File: src/rtl/stall_sequencer.sv
// rtl/stall_sequencer.sv - pipeline stall/flush sequencer with boot, bubble and freeze handling
module stall_sequencer #(
  parameter int unsigned LOAD_BUBBLES      = 1,
  parameter int unsigned BR_ALU_BUBBLES    = 1,
  parameter int unsigned BR_LOAD_E_BUBBLES = 2,
  parameter int unsigned BR_LOAD_M_BUBBLES = 1
) (
  input  logic        clk,
  input  logic        rst,
  input  logic        load_use,
  input  logic        br_dep_alu,
  input  logic        br_dep_load_e,
  input  logic        br_dep_load_m,
  input  logic        branch_taken,
  input  logic        jump,
  input  logic        mem_req,
  input  logic        mem_ready,
  output logic        pc_en,
  output logic        ifid_en,
  output logic        ifid_flush,
  output logic        idex_flush,
  output logic        exmem_en,
  output logic        memwb_en,
  output logic [1:0]  ctrl_state,
  output logic [15:0] stall_cycles
);

  typedef enum logic [1:0] {
    BOOT  = 2'd0,
    RUN   = 2'd1,
    STALL = 2'd2
  } state_t;

  state_t      r_state;
  state_t      w_state_next;
  logic [1:0]  r_cnt;
  logic [1:0]  w_cnt_next;
  logic [15:0] r_stall_cycles;
  logic        w_freeze;
  logic        w_hazard;
  logic [1:0]  w_bubbles;

  assign w_freeze = mem_req & ~mem_ready;
  assign w_hazard = load_use | br_dep_alu | br_dep_load_e | br_dep_load_m;

  // Bubble count is the worst case among all hazards raised this cycle.
  always_comb begin
    w_bubbles = 2'd0;
    if (load_use      && 2'(LOAD_BUBBLES)      > w_bubbles) w_bubbles = 2'(LOAD_BUBBLES);
    if (br_dep_alu    && 2'(BR_ALU_BUBBLES)    > w_bubbles) w_bubbles = 2'(BR_ALU_BUBBLES);
    if (br_dep_load_e && 2'(BR_LOAD_E_BUBBLES) > w_bubbles) w_bubbles = 2'(BR_LOAD_E_BUBBLES);
    if (br_dep_load_m && 2'(BR_LOAD_M_BUBBLES) > w_bubbles) w_bubbles = 2'(BR_LOAD_M_BUBBLES);
  end

  always_ff @(posedge clk) begin
    if (rst) begin
      r_state        <= BOOT;
      r_cnt          <= 2'd0;
      r_stall_cycles <= 16'd0;
    end else begin
      r_state <= w_state_next;
      r_cnt   <= w_cnt_next;
      if (!pc_en && r_stall_cycles != 16'hFFFF)
        r_stall_cycles <= r_stall_cycles + 16'd1;
    end
  end

  always_comb begin
    w_state_next = r_state;
    w_cnt_next   = r_cnt;
    pc_en        = 1'b1;
    ifid_en      = 1'b1;
    ifid_flush   = 1'b0;
    idex_flush   = 1'b0;
    exmem_en     = 1'b1;
    memwb_en     = 1'b1;

    if (rst || r_state == BOOT || (r_state != RUN && r_state != STALL)) begin
      pc_en        = 1'b0;
      ifid_en      = 1'b0;
      ifid_flush   = 1'b1;
      idex_flush   = 1'b1;
      w_state_next = RUN;
      w_cnt_next   = 2'd0;
    end else if (w_freeze) begin
      pc_en    = 1'b0;
      ifid_en  = 1'b0;
      exmem_en = 1'b0;
      memwb_en = 1'b0;
    end else if (r_state == STALL || w_hazard) begin
      pc_en      = 1'b0;
      ifid_en    = 1'b0;
      idex_flush = 1'b1;
      if (r_state == STALL) begin
        // A zero count cannot occur in STALL; treat it like the last bubble.
        if (r_cnt <= 2'd1) begin
          w_cnt_next   = 2'd0;
          w_state_next = RUN;
        end else begin
          w_cnt_next = r_cnt - 2'd1;
        end
      end else if (w_bubbles > 2'd1) begin
        w_cnt_next   = w_bubbles - 2'd1;
        w_state_next = STALL;
      end
    end else begin
      ifid_flush = branch_taken | jump;
    end
  end

  assign ctrl_state   = r_state;
  assign stall_cycles = r_stall_cycles;

endmodule

File: config.mk
export PLATFORM = asap7
export DESIGN_NAME = stall_sequencer
export DESIGN_NICKNAME = d
export VERILOG_FILES = /design/src/rtl/stall_sequencer.sv
export SDC_FILE = /design/constraint.sdc
export NUM_CORES = 1
export LEC_CHECK = 0
export BUFFER_PORTS_ARGS = -buffer_cell BUFx2_ASAP7_75t_R
export CAP_MARGIN = 20
export CORE_MARGIN = 1
export CORE_UTILIZATION = 50
export CORNER = TC
export DETAILED_ROUTE_END_ITERATION = 6
export PLACE_DENSITY = 0.77
export SLEW_MARGIN = 5
export SYNTH_ARGS = -nofsm -noshare
export SYNTH_HDL_FRONTEND = slang
export SYNTH_SLANG_ARGS = --single-unit
File: constraint.sdc
# times in ps, capacitances in fF
create_clock -name clk -period 400 [get_ports clk]
set_clock_uncertainty 10 [all_clocks]
set_input_delay 80 -clock clk [delete_from_list [all_inputs] [get_ports clk]]
set_output_delay 80 -clock clk [all_outputs]
set_load 1 [all_outputs]
### Yosys cells after proc, flatten, opt, wreduce, memory -nomap -nowiden

Cells that the tools add are included.

* add/subtract/negate cells: 3
* magnitude comparators: 5
* equality and inequality tests: 7
* muxes and demuxes: 24
* bitwise operators: 7
* reduce and logical (&&, ||, !) cells: 17

Operators with widths (number)
* $add A16 B1 Y16 const B: 1
* $mux W1: 16
* $mux W2: 8
* $ne A16 B16 Y1 const B: 1
* $reduce_and A4 Y1: 2
* $ne A2 B1 Y1 const B: 3
* $logic_and A1 B1 Y1: 5
* $or A1 B1 Y1: 4
* $reduce_bool A2 Y1: 2
* $sub A2 B1 Y2 const B: 2
* $logic_or A1 B1 Y1: 3
* $ne A3 B2 Y1 const B: 1
* $reduce_and A3 Y1: 1
* $reduce_bool A3 Y1: 1
* $eq A2 B2 Y1 const B: 1
* $gt A1 B2 Y1 const A: 1
* $gt A2 B1 Y1 const B: 1
* $gt A2 B2 Y1 const A: 1
* $le A2 B1 Y1 const B: 1
* $logic_not A2 Y1: 1
* $ne A2 B2 Y1 const B: 1
* $not A1 Y1: 2
* $reduce_or A2 Y1: 1
* $and A1 B1 Y1: 1
* 2 further kinds: 2

* register bits after elaboration: 20
* input bits: 10
* word-level logic and storage cells: 67

### Depth between registers and ports, before layout

Gate-level depths: netlist (run 1).

* depth in word-level cells: 16
* depth in mapped cells: 7
* depth with buffers taken out: 5

### Worst setup path before layout (run 1)

No wires, ideal clock.

* path kind: input -> output
* start point: input br_dep_load_e
* end point: output pc_en
* arrival: 196.9 ps
* path slack: 113.1 ps
* cell stages on the path: 4
* path through: OR4x1 -> AOI21x1 -> AND3x1 -> BUFx2

* cells in the longest elaborated chain, start to end: 6

Ends and longest elaborated chain
* from (decl): RTL line 12 `input logic br_dep_load_e,`
* $or A1 B1 Y1 (2 in a row): RTL line 44 `assign w_hazard = load_use | br_dep_alu | br_dep_load_e | br_dep_load_m;`
* $logic_or A1 B1 Y1: RTL line 90 `end else if (r_state == STALL || w_hazard) begin`
* $mux W1 (3 in a row)
* to (decl): RTL line 18 `output logic pc_en,`

Every way passes these cells.

### Final worst setup path (run 1)

* start point: register r_state[0] (netlist: ctrl_state[0])
* end point: output pc_en

* cells in the longest elaborated chain, start to end: 5
* elaborated cells on any way between the ends: 11
* classes of those cells: 3 x eq/ne; 3 x mux; 5 x reduce/logical

Ends and longest elaborated chain
* from (decl): RTL line 34 `state_t r_state;`
* from (signal assigned): RTL line 61 `r_state <= w_state_next;`
* $eq A2 B2 Y1: RTL line 90
* $logic_or A1 B1 Y1: RTL line 90
* $mux W1: RTL line 90
* $mux W1: RTL line 85 `end else if (w_freeze) begin`
* $mux W1 *: RTL line 78 `if (rst || r_state == BOOT || (r_state != RUN && r_state != STALL)) begin`

Every way passes the cells marked *; elsewhere a longest branch is shown, timed or not.

==> impl_metrics.json, run 1 <==
{
  "syn_inst": 129,
  "irDropWorstVdd_mv": 3.22,
  "grt_max_degree": 16,
  "worst-path-buf-inv": 1,
  "min_path_type": "input pin to flop",
  "syn_area_um2": 16.9,
  "drtIter0Drc": 35,
  "worstSetupEndpointType": "output pin",
  "path_cells": "XOR2x2 -> AND2x4 -> AND3x1 -> BUFx2",
  "track_usage": 0.0631,
  "start_util": 0.516,
  "placementRows": 21,
  "path_class": "flop to output pin",
  "cts_root_buf": "BUFx2",
  "numCtsBuffers": 3,
  "ant_nets": 0,
  "power_density_mw_per_mm2": 5210,
  "synth_cell_type_count": 33,
  "final_common_cell": "BUFx2",
  "core_um2": 32.8,
  "synth_nets": 139,
  "slowest_delay_ps": 73,
  "m3_length_um": 138,
  "die_w_um": 7.82,
  "required_ps": 310,
  "rsz0062_at_grt": "false",
  "max_freq_ghz": 3.03,
  "dp_hpwl_um": 242,
  "busiest_layer": "M2",
  "r2r_slack_ps": 90,
  "grt_pass1_wl_um": 496,
  "drc": 0,
  "yosysWarningCount": 1,
  "critPathMaxFanout": 5,
  "htree_levels": 1,
  "synth-seq-area-share": 0.345,
  "grtUsagem3": 0.127,
  "crit_path_top_delay_cell": "DFFHQNx1",
  "place_congestion": 0.506,
  "vias": 1225,
  "nNetsFinal": 173,
  "synth_comb_area_leader": "simple AND/OR/NAND/NOR gates",
  "stdcell_count": 204,
  "status": "complete, no violations",
  "slew_headroom": 0.771,
  "period_needed_ps": 330,
  "overflow": 0,
  "routedWlPerCell_um": 1.44,
  "fill_cells": 193,
  "leakagePower_nw": 18.2,
  "synth_area_per_cell_um2": 0.131,
  "synthXorXnorAreaFrac": 0.0190,
  "clk_pin_slew_ps": 35,
  "cts_tree": "built",
  "cap_violations": 0,
  "crit_end": "pc_en",
  "slew_viol_final": 0,
  "start_kind": "flop",
  "startpoint": "ctrl_state[0]",
  "die_area_um2": 61.1,
  "antennaDiodeCount": 0,
  "finalSetupTns_ps": 0,
  "m2Wirelength_um": 108,
  "drt-total-wl_um": 293,
  "io_buffers": 33,
  "grt_pass1_vias": 1228,
  "setup_viol": 0,
  "die_h_um": 7.82,
  "reg2reg_from": "stall_cycles[9]",
  "synth-simple-area-share": 0.272,
  "clockBufferDepth": 2,
  "ios": 34,
  "dr.pass1.iters": 2,
  "cts-hold-fix-buffers": 0,
  "wl_m4_um": 28,
  "synth_fa_ha_area_frac": 0,
  "drive_above_1_share": 0.463,
  "m4_usage": 0.0306,
  "use_m2": 0.128,
  "viasPerCell": 6.00,
  "postCtsSetupRepairBufs": 0,
  "synth.area.top_cells": "DFFHQNx1 (34%), INVx1 (5.2%), AND3x1 (4.1%), AO31x2 (4.1%), OAI21x1 (4.1%)",
  "placedCellCount": 200,
  "cts_resized": 0,
  "synth_compound_area_frac": 0.268,
  "cts_sinks": 20,
  "critPathArrivalTime_ps": 240,
  "reg2reg_to": "stall_cycles[10]",
  "cp_top_family": "flip-flops",
  "area_growth_pct": 20.3,
  "r2r_cells": 5,
  "ys_ff_latch": 20,
  "cp_num_cells": 4,
  "hold_viol_final": 0,
  "final_cell_mix": "BUFx2 (36), INVx1 (20), DFFHQNx1 (20)",
  "synth.top_cell.area_share": 0.345,
  "clk_latency_ps": 47,
  "tightest_slew_ps": 73.1,
  "synth_area_leader_cell": "DFFHQNx1",
  "post-route-period-util": 0.826
}
==> worst min-delay path by stage <==
stage,startpoint,cells past startpoint,slack (ps),end
6_report,rst,2,41,stall_cycles[14]
3_5_place_dp,r_cnt[1],1,47,r_cnt[1]
2_1_floorplan,r_cnt[1],1,42,r_cnt[1]
4_1_cts,rst,2,40,stall_cycles[14]
5_1_grt,rst,2,39,ctrl_state[1]
3_3_place_gp,r_cnt[1],1,44,r_cnt[1]
==> cells by family after synthesis <==
logic type | after synthesis
AO/OA/AOI/OAI | 34
XOR/XNOR | 2
buffers and inverters | 27
flip-flops | 20
AND/OR/NAND/NOR | 46
==> worst reg2reg max path: cells and delay by family (launching register included) <==
kind | cells | stage delay [ps]
AOI/OAI and AO/OA | 1 | 60
DFF | 1 | 76
and+or+nand+nor | 4 | 156
==> area by class of cell <==
type | count | area (µm²) | share of cell area
inverter | 22 | 0.991 | 0.0487
clock buffer | 4 | 0.335 | 0.0165
multi-input combinational | 82 | 9.46 | 0.465
timing repair buffer | 34 | 2.49 | 0.123
sequential | 20 | 5.83 | 0.287
tap | 42 | 1.22 | 0.0602
==> metrics by stage <==
step           hold WS (ps)  setup WS, ps  area [µm²]  utilization  total power [W]
6_report               40.8          69.8        20.3        0.621         0.000106
4_1_cts                39.6          67.7        20.3        0.621         0.000107
3_5_place_dp           46.8          73.5        20.0        0.611        0.0000784
5_1_grt                39.2          62.6        20.3        0.621         0.000109
3_3_place_gp           44.3          76.1        20.0        0.611        0.0000781
2_1_floorplan          42.3           113        16.9            -        0.0000745
==> sequential cells by signal, indices dropped and copies added (netlist names) <==
name and count:
stall_cycles 16, ctrl_state 2, r_cnt 2
==> power breakdown <==
group,internal (W),switching (W),total (W)
sequential,0.0000601,0.00000175,0.0000619
clock,0.0000123,0.0000181,0.0000304
combinational,0.00000707,0.00000674,0.0000138
==> per-layer routing <==
| metal | up-vias | share of wire |
|---|---|---|
| M7 | - | 0 |
| M5 | 0 | 0.058 |
| M2 | 633 | 0.37 |
| M4 | 24 | 0.096 |
| M6 | 0 | 0 |
| M3 | 59 | 0.47 |
| M1 | 509 | - |
==> cells in the mapped netlist, drive strengths merged <==
cell type	instances
XNOR2	1
OR3	7
AND3	8
NOR3	1
OAI21	6
BUF	5
NAND2	3
AO21	6
AOI221	1
INV	22
OA31	2
AND5	1
AO32	1
XOR2	1
AO31	3
OA211	3
OR4	6
OR5	1
AND2	6
OA21	6
AOI21	3
AOI211	3
NOR2	7
DFFHQN	20
OR2	5
AND4	1
No activity file was read; power rests on OpenSTA's default activity.
==> inputs of run 2 (changes only) <==
Settings changed: CORE_UTILIZATION 50 to 48.
Clock period 400 ps to 260 ps, I/O delays scaled along.
==> impl_metrics.json, run 2 (synthesis results as in run 1) <==
{
  "status": "complete, but fails checks",
  "violations": "negative setup slack",
  "irDropWorstVdd_mv": 4.93,
  "cts_root_buf": "BUFx2",
  "clk_pin_slew_ps": 36,
  "cts_tree": "built",
  "leakagePower_nw": 27.5,
  "critPathArrivalTime_ps": 238,
  "die_w_um": 7.94,
  "core_um2": 33.4,
  "fill_cells": 160,
  "path_class": "flop to output pin",
  "min_path_cells": 3,
  "min_to": "stall_cycles[11]",
  "period_needed_ps": 300,
  "antennaDiodeCount": 0,
  "slowest_delay_ps": 62,
  "start_kind": "flop",
  "fin_hold_ws_ps": 26.8,
  "stdcell_count": 246,
  "drtIter0Drc": 1,
  "cts_sinks": 20,
  "crit_path_top_delay_cell": "DFFHQNx1",
  "power_density_mw_per_mm2": 7070,
  "reg2reg_from": "ctrl_state[0]",
  "drc": 0,
  "place_congestion": 0.518,
  "worstSetupEndpointType": "output pin",
  "grt_max_degree": 16,
  "cap_violations": 0,
  "dp_hpwl_um": 294,
  "slew_viol_final": 0,
  "placedCellCount": 233,
  "nNetsFinal": 215,
  "drive_above_1_share": 0.593,
  "clockBufferDepth": 2,
  "overflow": 0,
  "viasPerCell": 6.04,
  "slew_headroom": 0.872,
  "final_common_cell": "BUFx3",
  "die_area_um2": 63.0,
  "clk_latency_ps": 47,
  "largest_reg_flops": 16,
  "min_path_type": "input pin to flop",
  "reg2reg_to": "stall_cycles[4]",
  "final_core_util": 0.745,
  "track_usage": 0.0775,
  "area_growth_pct": 47.0,
  "ant_nets": 0,
  "grt_pass1_vias": 1482,
  "hold_viol_final": 0,
  "setup_viol": 16,
  "grt_pass1_wl_um": 605,
  "routedWlPerCell_um": 1.61,
  "ios": 34,
  "die_h_um": 7.94,
  "vias": 1487,
  "r2r_slack_ps": -12,
  "tightest_slew_ps": 40.9,
  "post-route-period-util": 1.16,
  "numCtsBuffers": 3,
  "path_cells": "XOR2x2 -> BUFx3 -> NAND2x2 -> BUFx3 -> AO21x1 -> BUFx3",
  "rsz0062_at_grt": "true",
  "fin_ws_ps": -40.3,
  "crit_top_cell": "BUFx3",
  "placementRows": 21,
  "place_worst_setup_slack_ps": -18.3,
  "critPathMaxFanout": 3,
  "io_buffers": 33,
  "final_cell_mix": "BUFx3 (42), BUFx2 (30), INVx1 (20), DFFHQNx1 (20)",
  "required_ps": 198,
  "r2r_cells": 8,
  "htree_levels": 1,
  "start_util": 0.507,
  "min-delay-start": "rst",
  "drt-total-wl_um": 395,
  "max_freq_ghz": 3.33,
  "dr.pass1.iters": 2
}
run 2: report_power, final:
group	switching [W]	internal [W]	total (W)
Clock	0.0000288	0.0000189	0.0000478
Sequential	0.00000120	0.0000924	0.0000936
Combinational	0.0000148	0.0000195	0.0000343
run 2: area by class of cell:
cell class / instances / area (µm²) / share of cell area
Inverter: 22 / 0.991 / 0.0399
Multi-Input combinational cell: 82 / 9.81 / 0.395
Timing Repair Buffer: 76 / 6.66 / 0.268
Tap cell: 42 / 1.22 / 0.0493
Clock buffer: 4 / 0.335 / 0.0135
Sequential cell: 20 / 5.83 / 0.235
run 2: how the worst max path moves through the flow:
stage	from	end
final	ctrl_state[0]	ifid_flush
after global routing	ctrl_state[0]	ifid_flush
after CTS	ctrl_state[0]	ifid_flush
after detailed placement	br_dep_load_e	stall_cycles[5]
after global placement	br_dep_load_e	stall_cycles[5]
after floorplan	stall_cycles[9]	stall_cycles[11]
run 2: what timing repair did:
item                                    CTS  global route
gates resized for setup                  12             8
setup buffers                             5             4
pin swaps                                 2             7
hold buffers                              0             0
endpoints found under the setup margin    7            17
run 2: stage by stage:
step,power [W],instance area (µm²),TNS (ps)
2_1_floorplan,0.000115,16.9,-71.3
3_3_place_gp,0.000127,22.9,-103
3_5_place_dp,0.000127,22.9,-147
4_1_cts,0.000175,24.0,-200
5_1_grt,0.000180,24.9,-389
6_report,0.000176,24.9,-249
run 2: routing by layer:
layer / routed length, µm / up-vias / global-route usage
M1: - / 593 / -
M2: 127 / 783 / 0.141
M3: 214 / 90 / 0.177
M4: 35 / 21 / 0.0296
M5: 18 / 0 / 0.0286
M6: 0 / 0 / 0
M7: 0 / - / 0
run 2: worst max-delay path, delay by kind of cell, from the launching register on:
family / cells / cell delay [ps]
buffers and inverters: 3 / 57
xor gates and xnor gates: 1 / 41
AOI/OAI and AO/OA: 1 / 22
DFF: 1 / 62
and+or+nand+nor: 1 / 9
==> inputs of run 3 (changes only) <==
Settings changed: SKIP_LAST_GASP set to 1.
==> impl_metrics.json, run 3 (synthesis results as in run 1) <==
{
  "status": "complete, but fails checks",
  "violations": "negative setup slack",
  "routedWlPerCell_um": 1.57,
  "rsz0062_at_grt": "true",
  "vias": 1475,
  "htree_levels": 1,
  "critPathMaxFanout": 3,
  "fin_ws_ps": -40.1,
  "hold_viol_final": 0,
  "slew_headroom": 0.884,
  "required_ps": 198,
  "slew_viol_final": 0,
  "place_congestion": 0.518,
  "leakagePower_nw": 27.1,
  "period_needed_ps": 300,
  "overflow": 0,
  "grt_max_degree": 16,
  "fill_cells": 161,
  "power.internal_w": 0.000130,
  "multiInputGateArea_um2": 9.70,
  "drive_above_1_share": 0.588,
  "drc": 0,
  "p_clk_frac": 0.273,
  "ios": 34,
  "track_usage": 0.0775,
  "area_growth_pct": 45.6,
  "cts-hold-fix-buffers": 0,
  "cap_violations": 0,
  "irDropWorstVdd_mv": 4.92,
  "clk_latency_ps": 47,
  "cts_sinks": 20,
  "final_cell_mix": "BUFx3 (44), BUFx2 (30), INVx1 (20), DFFHQNx1 (20)",
  "worstSetupEndpointType": "output pin",
  "cts_root_buf": "BUFx2",
  "dr.pass1.iters": 2,
  "die_w_um": 7.94,
  "nNetsFinal": 215,
  "numCtsBuffers": 3,
  "path_class": "flop to output pin",
  "max_freq_ghz": 3.33,
  "core_um2": 33.4,
  "drtIter0Drc": 5,
  "p_sw_w": 0.0000446,
  "finalSetupTns_ps": -268,
  "viasPerCell": 6.00,
  "start_util": 0.507,
  "dp_hpwl_um": 294,
  "power_density_mw_per_mm2": 7110,
  "die_area_um2": 63.0,
  "setup_viol": 16,
  "area.sequential_um2": 5.83,
  "drt-total-wl_um": 387,
  "clockBufferDepth": 2,
  "antennaDiodeCount": 0,
  "power_frac_seq": 0.535,
  "fin_hold_ws_ps": 26.2,
  "placementRows": 21,
  "critPathArrivalTime_ps": 238,
  "io_buffers": 33,
  "largest_reg_flops": 16,
  "grt_pass1_wl_um": 605,
  "post-route-period-util": 1.15,
  "tightest_slew_ps": 37.0,
  "cts_tree": "built",
  "ant_nets": 0,
  "clk_pin_slew_ps": 36,
  "final_common_cell": "BUFx3",
  "switching_share": 0.255,
  "die_h_um": 7.94,
  "start_kind": "flop",
  "comb_power_share": 0.192,
  "min_path_type": "input pin to flop",
  "grt_pass1_vias": 1482
}
-- run 3: cell types whose count changed in the layout (fill, tap and decap cells not counted) --
cell	delta
AND3x1	+1
AND3x4	-1
BUFx3	+2
BUFx6f	-2
-- run 3: path summary, 6_finish.rpt --
path                      end  slack, ps          start  cells past startpoint
max                ifid_flush        -40  ctrl_state[0]                      6
min          stall_cycles[11]         26            rst                      3
max reg2reg   stall_cycles[4]        -14  ctrl_state[0]                      8
min reg2reg          r_cnt[1]         43       r_cnt[1]                      1
-- run 3: power groups by stage --
stage | clock, W | combinational [W] | sequential, W
final | 0.0000479 | 0.0000336 | 0.0000936
after global routing | 0.0000511 | 0.0000351 | 0.0000936
after CTS | 0.0000480 | 0.0000333 | 0.0000936
after detailed placement | 0 | 0.0000295 | 0.0000977
after global placement | 0 | 0.0000291 | 0.0000977
after floorplan | 0 | 0.0000157 | 0.0000989
-- run 3: metrics by stage --
stage	total power (W)	std cells	area, µm²	util	setup WS, ps
2_1_floorplan	0.000115	129	16.9	-	-11.8
3_3_place_gp	0.000127	233	22.9	0.688	-13.9
3_5_place_dp	0.000127	233	22.9	0.688	-18.3
4_1_cts	0.000175	242	24.0	0.719	-40.1
5_1_grt	0.000180	246	24.6	0.738	-49.0
6_report	0.000175	246	24.6	0.738	-40.1
-- run 3: layout make-up --
| cell class | count | share of cell area |
|---|---|---|
| multi-input combinational | 82 | 0.394 |
| timing repair buffer | 76 | 0.266 |
| sequential | 20 | 0.237 |
| tap | 42 | 0.0497 |
| inverter | 22 | 0.0403 |
| clock buffer | 4 | 0.0136 |
-- run 3: layer usage --
metal / up-vias / GRT usage / wire length, µm / share of wire
M2: 773 / 0.141 / 127 / 0.33
M4: 21 / 0.0296 / 33 / 0.085
M7: - / 0 / 0 / 0
M6: 0 / 0 / 0 / 0
M3: 88 / 0.177 / 208 / 0.54
M5: 0 / 0.0286 / 18 / 0.047
M1: 593 / - / - / -
-- run 3: repair_timing --
item / 4_1_cts / 5_1_grt
endpoints found under the setup margin: 7 / 18
setup buffers: 5 / 4
pin swaps: 2 / 6
resized for setup: 10 / 6
-- run 3: critical path, stage by stage, from the launching register on --
cell,delay (ps)
DFFHQNx1,62
XOR2x2,41
BUFx3,20
NAND2x2,8
BUFx3,19
AO21x1,22
BUFx3,18
